### src/rtl/tastable_clk_supervisor.sv
// tastable_clk_supervisor: holds core reset until PLL lock has been stable,
// generates the RUN-only clock-enable tick and counts lock-loss events.
module tastable_clk_supervisor #(
    parameter int LOCK_STABLE_CYCLES = 1024,
    parameter int CE_DIV             = 168,
    parameter int CNT_W              = 8
) (
    input  logic             CLK,
    input  logic             RESET,
    input  logic             LOCK,
    input  logic             CLR_CNT,
    output logic             SYS_RESETN,
    output logic             CE_TICK,
    output logic [CNT_W-1:0] LOCK_LOST_CNT,
    output logic [1:0]       STATE
);
    localparam int SW = (LOCK_STABLE_CYCLES > 1) ? $clog2(LOCK_STABLE_CYCLES) : 1;
    localparam int DW = (CE_DIV > 1) ? $clog2(CE_DIV) : 1;
    localparam logic [SW-1:0] SETTLE_LAST = SW'(LOCK_STABLE_CYCLES - 1);
    localparam logic [DW-1:0] DIV_LAST    = DW'(CE_DIV - 1);

    typedef enum logic [1:0] {
        WAIT_LOCK = 2'b00,
        SETTLE    = 2'b01,
        RUN       = 2'b10,
        LOST      = 2'b11
    } state_t;

    state_t           state_q, state_d;
    logic             lock_meta_q, lock_s_q;
    logic [SW-1:0]    settle_q, settle_d;
    logic [DW-1:0]    div_q, div_d;
    logic [CNT_W-1:0] cnt_q, cnt_d;
    logic             sys_resetn_q;
    logic             lost_evt;

    always_ff @(posedge CLK or negedge RESET) begin
        if (!RESET) begin
            lock_meta_q  <= 1'b0;
            lock_s_q     <= 1'b0;
            state_q      <= WAIT_LOCK;
            settle_q     <= '0;
            div_q        <= '0;
            cnt_q        <= '0;
            sys_resetn_q <= 1'b0;
        end else begin
            lock_meta_q  <= LOCK;
            lock_s_q     <= lock_meta_q;
            state_q      <= state_d;
            settle_q     <= settle_d;
            div_q        <= div_d;
            cnt_q        <= cnt_d;
            sys_resetn_q <= (state_d == RUN);
        end
    end

    // Any drop of lock_s during SETTLE restarts the full stability wait.
    always_comb begin
        state_d  = state_q;
        settle_d = '0;
        case (state_q)
            WAIT_LOCK: if (lock_s_q) state_d = SETTLE;
            SETTLE: begin
                if (!lock_s_q)                  state_d = WAIT_LOCK;
                else if (settle_q == SETTLE_LAST) state_d = RUN;
                else                            settle_d = settle_q + 1'b1;
            end
            RUN:     if (!lock_s_q) state_d = LOST;
            default: state_d = WAIT_LOCK;
        endcase
    end

    assign lost_evt = (state_q == RUN) && !lock_s_q;
    assign div_d    = (state_q == RUN && state_d == RUN && div_q != DIV_LAST) ? div_q + 1'b1 : '0;
    // A clear coinciding with a loss still records that loss.
    assign cnt_d    = CLR_CNT ? CNT_W'(lost_evt)
                    : (lost_evt && cnt_q != '1) ? cnt_q + 1'b1 : cnt_q;

    assign SYS_RESETN    = sys_resetn_q;
    assign CE_TICK       = (state_q == RUN) && (div_q == DIV_LAST);
    assign LOCK_LOST_CNT = cnt_q;
    assign STATE         = state_q;
endmodule
### config.mk
export PLATFORM = ihp-sg13g2
export DESIGN_NAME = tastable_clk_supervisor
export DESIGN_NICKNAME = d
export VERILOG_FILES = /design/src/rtl/tastable_clk_supervisor.sv
export SDC_FILE = /design/constraint.sdc
export NUM_CORES = 1
export LEC_CHECK = 0
export BUFFER_PORTS_ARGS = -buffer_cell sg13g2_buf_4
export CAP_MARGIN = 20
export CORE_MARGIN = 30
export CORE_UTILIZATION = 59
export DETAILED_ROUTE_END_ITERATION = 12
export HOLD_SLACK_MARGIN = 0.02
export PLACE_DENSITY_LB_ADDON = 0.1
export SETUP_SLACK_MARGIN = 0.05
export SLEW_MARGIN = 20
export SYNTH_ARGS = -nofsm -noshare
export SYNTH_HDL_FRONTEND = slang
export SYNTH_SLANG_ARGS = --single-unit
### constraint.sdc
create_clock -name CLK -period 1.9 [get_ports CLK]
set_input_delay 0.19 -clock CLK [delete_from_list [all_inputs] [get_ports CLK]]
set_output_delay 0.19 -clock CLK [all_outputs]
set_load 0.1 [all_outputs]
==> results of run 1 <==
cell type report:
type	instances	area, um2
fill	199	1290
timing repair buffer	23	285
clock buffer	9	81.6
sequential	31	1520
multi-input combinational	105	1060
inverter	8	43.5
clock inverter	1	5.44
final timing paths:
check	cells after the start	start	slack (ns)	to
setup / recovery	3	div_q[0]	0.65	CE_TICK
hold / removal	2	CLR_CNT	0.11	LOCK_LOST_CNT[7]
setup reg to reg	4	STATE[1]	0.83	LOCK_LOST_CNT[4]
hold reg to reg	0	lock_meta_q	0.20	lock_s_q
max in group asynchronous	3	RESET	1.23	STATE[0]
min in group asynchronous	1	RESET	0.15	LOCK_LOST_CNT[2]
routing by layer:
layer / track usage, % / part of all wire (%)
Metal5: 0 / 0
Metal4: 0 / 1.6
Metal3: 5.72 / 43
Metal2: 9.58 / 56
cells by family after synthesis:
family / count (synthesis) / share of synthesized area (%)
AOI/OAI and AO/OA: 13 / 4.73
DFF: 31 / 57.4
and+or+nand+nor: 77 / 26.9
xor gates and xnor gates: 13 / 7.13
muxes: 2 / 1.37
buffers and inverters: 11 / 2.54
metrics by stage:
stage               worst slack, ns  std cells
detailed placement            0.857        166
floorplan                    0.0805        147
finish                        0.646        177
global route                  0.555        177
CTS                           0.639        176
global placement              0.902        166
sequential cells by signal, summed over array words and instances (netlist names):
signal	count
div_q	8
lock_meta_q	1
LOCK_LOST_CNT	8
STATE	2
SYS_RESETN	1
lock_s_q	1
settle_q	10
critical path, delay by kind of cell (launching register included):
kind,cells,cell delay [ns]
AND/OR/NAND/NOR,2,0.39
flip-flops,1,0.24
buffers and inverters,1,0.20
placed cells by master, fill, tap and decap left out, drive strengths merged, types with 7 or more instances in the layout:
cell type	n
a21oi	8
buf	31
dfrbpq	31
inv	9
nand2	11
nand3	7
nand4	7
nor2	26
nor3	7
xor2	9
Yosys cell counts (all sizes together):
master  count  area, um2
nor3        7       70.8
nand3       7       63.5
nand3b      2       25.4
nor4        3       54.4
inv         8       43.5
xor2        9        131
and3        3       38.1
o21ai       3       27.2
mux2        2       36.3
xnor2       4       58.1
dfrbpq     31       1520
buf         3       23.6
nand4       7       76.2
a22oi       1       10.8
nor2b       4       39.9
nand2      11       79.8
or2         1       9.07
and2        2       18.1
nand2b      2       18.1
a221oi      1       14.5
and4        2       29.0
a21oi       8       72.6
nor2       26        189
power groups by stage:
stage                     Clock [mW]  Sequential (mW)  Combinational [mW]
after floorplan                    0            0.901             0.00662
after CTS                      0.240            0.884              0.0266
final                          0.238            0.884              0.0274
after global routing           0.263            0.883              0.0302
after global placement             0            0.897              0.0256
after detailed placement           0            0.897              0.0268
==> impl_metrics.env, run 1 <==
export IMPL_status="complete, no violations"
export IMPL_taps=0
export IMPL_power_mw=1.15
export IMPL_metal2Wirelength_um=2280
export IMPL_path_max_fanout=6
export IMPL_ant_nets=0
export IMPL_power_switching_uw=165
export IMPL_clockPowerShare_pct=20.7
export IMPL_cts_max_level=3
export IMPL_area_delta_synth_final_pct=13.2
export IMPL_root_buffer="buf_2"
export IMPL_period_share_pct=66.0
export IMPL_io_pins=16
export IMPL_dp_hpwl_um=3030
export IMPL_grt_max_degree=9
export IMPL_combPwrFrac_pct=2.4
export IMPL_drive_gt1_share_pct=15.8
export IMPL_final_nets=182
export IMPL_sequentialPowerShare_pct=76.9
export IMPL_tns_ns=0
export IMPL_insertion_delay_ns=0.23
export IMPL_ys_seq_area_share_pct=57.4
export IMPL_routed_wl_metal4_um=67
export IMPL_synth_nets=151
export IMPL_rsz0062_at_grt="false"
export IMPL_diodes=0
export IMPL_finClkSkew_ns=0.0102
export IMPL_hold_ws_ns=0.106
export IMPL_slew_violations=0
export IMPL_antenna_found_initial=0
export IMPL_final_area_um2=3000
export IMPL_path_clk_slew_ns=0.05
export IMPL_die_h_um=127
export IMPL_cts_buffer_depth=2
export IMPL_p_leak_nw=96.1
export IMPL_gp_congestion=0.486
export IMPL_end_kind="output pin"
export IMPL_core_area_um2=4290
export IMPL_vdd_drop_max_v=0.00234
export IMPL_grt_first_pass_wirelength_um=6570
export IMPL_drv_fanout=0
export IMPL_maxCapViolCount=0
export IMPL_grt_pass1_vias=1070
export IMPL_slowest_delay_ns=0.24
export IMPL_die_x_um=127
export IMPL_cts_sinks=31
export IMPL_wl_per_cell_um=23.2
export IMPL_cts_made_buffers=9
export IMPL_synth_area_um2=2650
export IMPL_grt_ovfl_total=0
export IMPL_swShare_pct=14.4
export IMPL_wl_metal3_um=1750
export IMPL_slowest_stage="dfrbpq_1"
export IMPL_hold_viol=0
export IMPL_arrival_ns=1.06
export IMPL_yosysWarningCount=1
export IMPL_start_util_pct=61.7
export IMPL_placed_cell_area_um2=2890
export IMPL_cts_resized=0
export IMPL_hp_class="primary input to flop"
export IMPL_setup_viol=0
export IMPL_grt_util_all_layers_pct=3.72
export IMPL_internal_power_uw=984
export IMPL_synth_seq_cells=31
export IMPL_crit_type="flop to output pin"
export IMPL_via_count=1113
export IMPL_power_density_nw_per_um2=384
export IMPL_finalWirelength_um=4100
export IMPL_utilization_pct=69.9
export IMPL_avgSynthCellArea_um2=18.0
export IMPL_worst_pin_slew_ns=0.262
export IMPL_crit_chain="nand4_1 -> nor3_1 -> buf_4"
export IMPL_min_period_ns=1.25
export IMPL_rows=17
export IMPL_slew_headroom_pct=89.6
export IMPL_die_area_um2=16100
export IMPL_fmax_ghz=0.797
export IMPL_vias_per_cell=6.29
export IMPL_drc=0
export IMPL_drt_iter0_markers=46
export IMPL_ys_types=27
export IMPL_firstDrtPassIters=4
export IMPL_start_kind="flop"
export IMPL_cts_hold_repair_buffers=0
export IMPL_cts_setup_buffers=0
export IMPL_netlist_instances=147
export IMPL_cts_tree="done"
export IMPL_required_ns=1.71
export IMPL_io_buffers=15
Power figures use the tool's default switching activity.
==> run 2, diff against run 1 <==
--- a/config.mk
+++ b/config.mk
@@ -8,7 +8,7 @@
 export BUFFER_PORTS_ARGS = -buffer_cell sg13g2_buf_4
 export CAP_MARGIN = 20
 export CORE_MARGIN = 30
-export CORE_UTILIZATION = 59
+export CORE_UTILIZATION = 51
 export DETAILED_ROUTE_END_ITERATION = 12
 export HOLD_SLACK_MARGIN = 0.02
 export PLACE_DENSITY_LB_ADDON = 0.1
==> constraint.sdc (replaced) <==
create_clock -name CLK -period 1.09 [get_ports CLK]
set_input_delay 0.109 -clock CLK [delete_from_list [all_inputs] [get_ports CLK]]
set_output_delay 0.109 -clock CLK [all_outputs]
set_load 0.1 [all_outputs]
==> impl_metrics.env, run 2 (synthesis gave the netlist of run 1 again) <==
export IMPL_slowest_delay_ns=0.21
export IMPL_insertion_delay_ns=0.22
export IMPL_grt_first_pass_wirelength_um=6730
export IMPL_required_ns=0.98
export IMPL_r2r_slack_ns=0.13
export IMPL_hold_depth=2
export IMPL_fill_cells=235
export IMPL_die_x_um=132
export IMPL_drt_iter0_markers=54
export IMPL_setup_slack_ns=0.0857
export IMPL_pre_cts_ws_ns=0.100
export IMPL_cts_max_level=3
export IMPL_final_nets=191
export IMPL_gp_congestion=0.483
export IMPL_largest_reg_flops=10
export IMPL_rows=18
export IMPL_crit_buf_inv=1
export IMPL_vias_per_cell=6.02
export IMPL_cts_made_buffers=9
export IMPL_final_cell_mix="nor2_1 (25), buf_4 (24), buf_1 (21)"
export IMPL_start_util_pct=54.4
export IMPL_dp_cells=169
export IMPL_io_buffers=15
export IMPL_startpoint="div_q[4]"
export IMPL_vdd_drop_max_v=0.00655
export IMPL_slew_headroom_pct=90.9
export IMPL_drv_fanout=0
export IMPL_fmax_ghz=0.996
export IMPL_ant_nets=0
export IMPL_antenna_found_initial=0
export IMPL_wl_per_cell_um=22.3
export IMPL_maxCapViolCount=0
export IMPL_worst_pin_slew_ns=0.229
export IMPL_grt_util_all_layers_pct=3.49
export IMPL_drive_gt1_share_pct=24.5
export IMPL_grt_max_degree=9
export IMPL_period_share_pct=92.1
export IMPL_die_h_um=132
export IMPL_start_kind="flop"
export IMPL_status="complete, no violations"
export IMPL_slowest_stage="dfrbpq_2"
export IMPL_finClkSkew_ns=0.00586
export IMPL_fin_cells=192
export IMPL_crit_type="flop to output pin"
export IMPL_routed_wl_metal4_um=71
export IMPL_placed_cell_area_um2=2940
export IMPL_slew_violations=0
export IMPL_final_common_cell="nor2_1"
export IMPL_die_area_um2=17400
export IMPL_crit_chain="nor2_2 -> nand3b_1 -> nor3_2 -> buf_8"
export IMPL_end_kind="output pin"
export IMPL_via_count=1156
export IMPL_dp_hpwl_um=3230
export IMPL_p_leak_nw=124
export IMPL_worst_path_stages=4
export IMPL_firstDrtPassIters=4
export IMPL_arrival_ns=0.90
export IMPL_grt_pass1_vias=1123
export IMPL_hold_viol=0
export IMPL_min_period_ns=1.00
export IMPL_grt_ovfl_total=0
export IMPL_r2r_start="LOCK_LOST_CNT[1]"
export IMPL_rsz0062_at_grt="true"
export IMPL_power_mw=2.24
export IMPL_path_max_fanout=4
export IMPL_tns_ns=0
export IMPL_finalWirelength_um=4290
export IMPL_core_area_um2=4870
export IMPL_r2r_cells=4
export IMPL_root_buffer="buf_4"
export IMPL_wl_metal3_um=1790
export IMPL_cts_tree="done"
export IMPL_regMostFlops="settle_q"
export IMPL_final_area_um2=3210
export IMPL_io_pins=16
export IMPL_taps=0
export IMPL_path_clk_slew_ns=0.04
export IMPL_hp_class="primary input to flop"
export IMPL_area_delta_synth_final_pct=21.2
export IMPL_drc=0
export IMPL_metal2Wirelength_um=2430
export IMPL_cp_endpoint="CE_TICK"
export IMPL_cts_buffer_depth=2
export IMPL_diodes=0
export IMPL_power_density_nw_per_um2=699
export IMPL_setup_viol=0
export IMPL_cp_top_family="simple AND/OR/NAND/NOR gates"
export IMPL_cts_sinks=31
export IMPL_reg2reg_to="LOCK_LOST_CNT[6]"
run 2: how the worst min path moves through the flow:
stage	start	to	slack, ns
floorplan	LOCK	lock_meta_q	0.14
global placement	lock_meta_q	lock_s_q	0.19
detailed placement	lock_meta_q	lock_s_q	0.19
CTS	CLR_CNT	LOCK_LOST_CNT[7]	0.03
global route	CLR_CNT	LOCK_LOST_CNT[7]	0.02
finish	CLR_CNT	LOCK_LOST_CNT[7]	0.04
run 2: metrics by stage:
step                      utilization, %  hold slack (ns)
after global placement              60.4            0.187
final                               66.0           0.0366
after global routing                66.0           0.0217
after floorplan                        -            0.141
after detailed placement            60.4            0.186
after CTS                           65.0           0.0285
run 2: area by class of cell:
type	instances	area, um2	share of cell area (%)
multi-input combinational	105	1070	33.5
sequential	31	1550	48.2
inverter	8	43.5	1.36
timing repair buffer	32	367	11.4
clock inverter	1	5.44	0.170
clock buffer	15	174	5.43
run 2: layer usage:
| layer | global-route usage [%] | up-vias | part of all wire [%] |
|---|---|---|---|
| Metal5 | 0 | - | 0 |
| Metal4 | 0 | 0 | 1.7 |
| Metal3 | 5.47 | 22 | 42 |
| Metal2 | 8.86 | 524 | 57 |
| Metal1 | - | 610 | - |
run 2: what timing repair did:
| item | CTS | global route |
|---|---|---|
| setup buffers | 2 | 4 |
| hold buffers | 1 | 0 |
| hold endpoints to repair | 1 | 0 |
| resized for setup | 2 | 6 |
| pin swaps | 2 | 4 |
| endpoints found under the setup margin | 1 | 7 |
run 2: power breakdown:
group	switching [mW]	internal, mW
clock	0.279	0.366
sequential	0.00597	1.54
combinational	0.0318	0.0164
total	0.317	1.93
run 2: worst reg2reg max path, stage by stage (launching register included):
cell and delay [ns]:
dfrbpq_2 0.21, nand4_1 0.15, nor4_2 0.24, and4_1 0.21, nor3_1 0.04
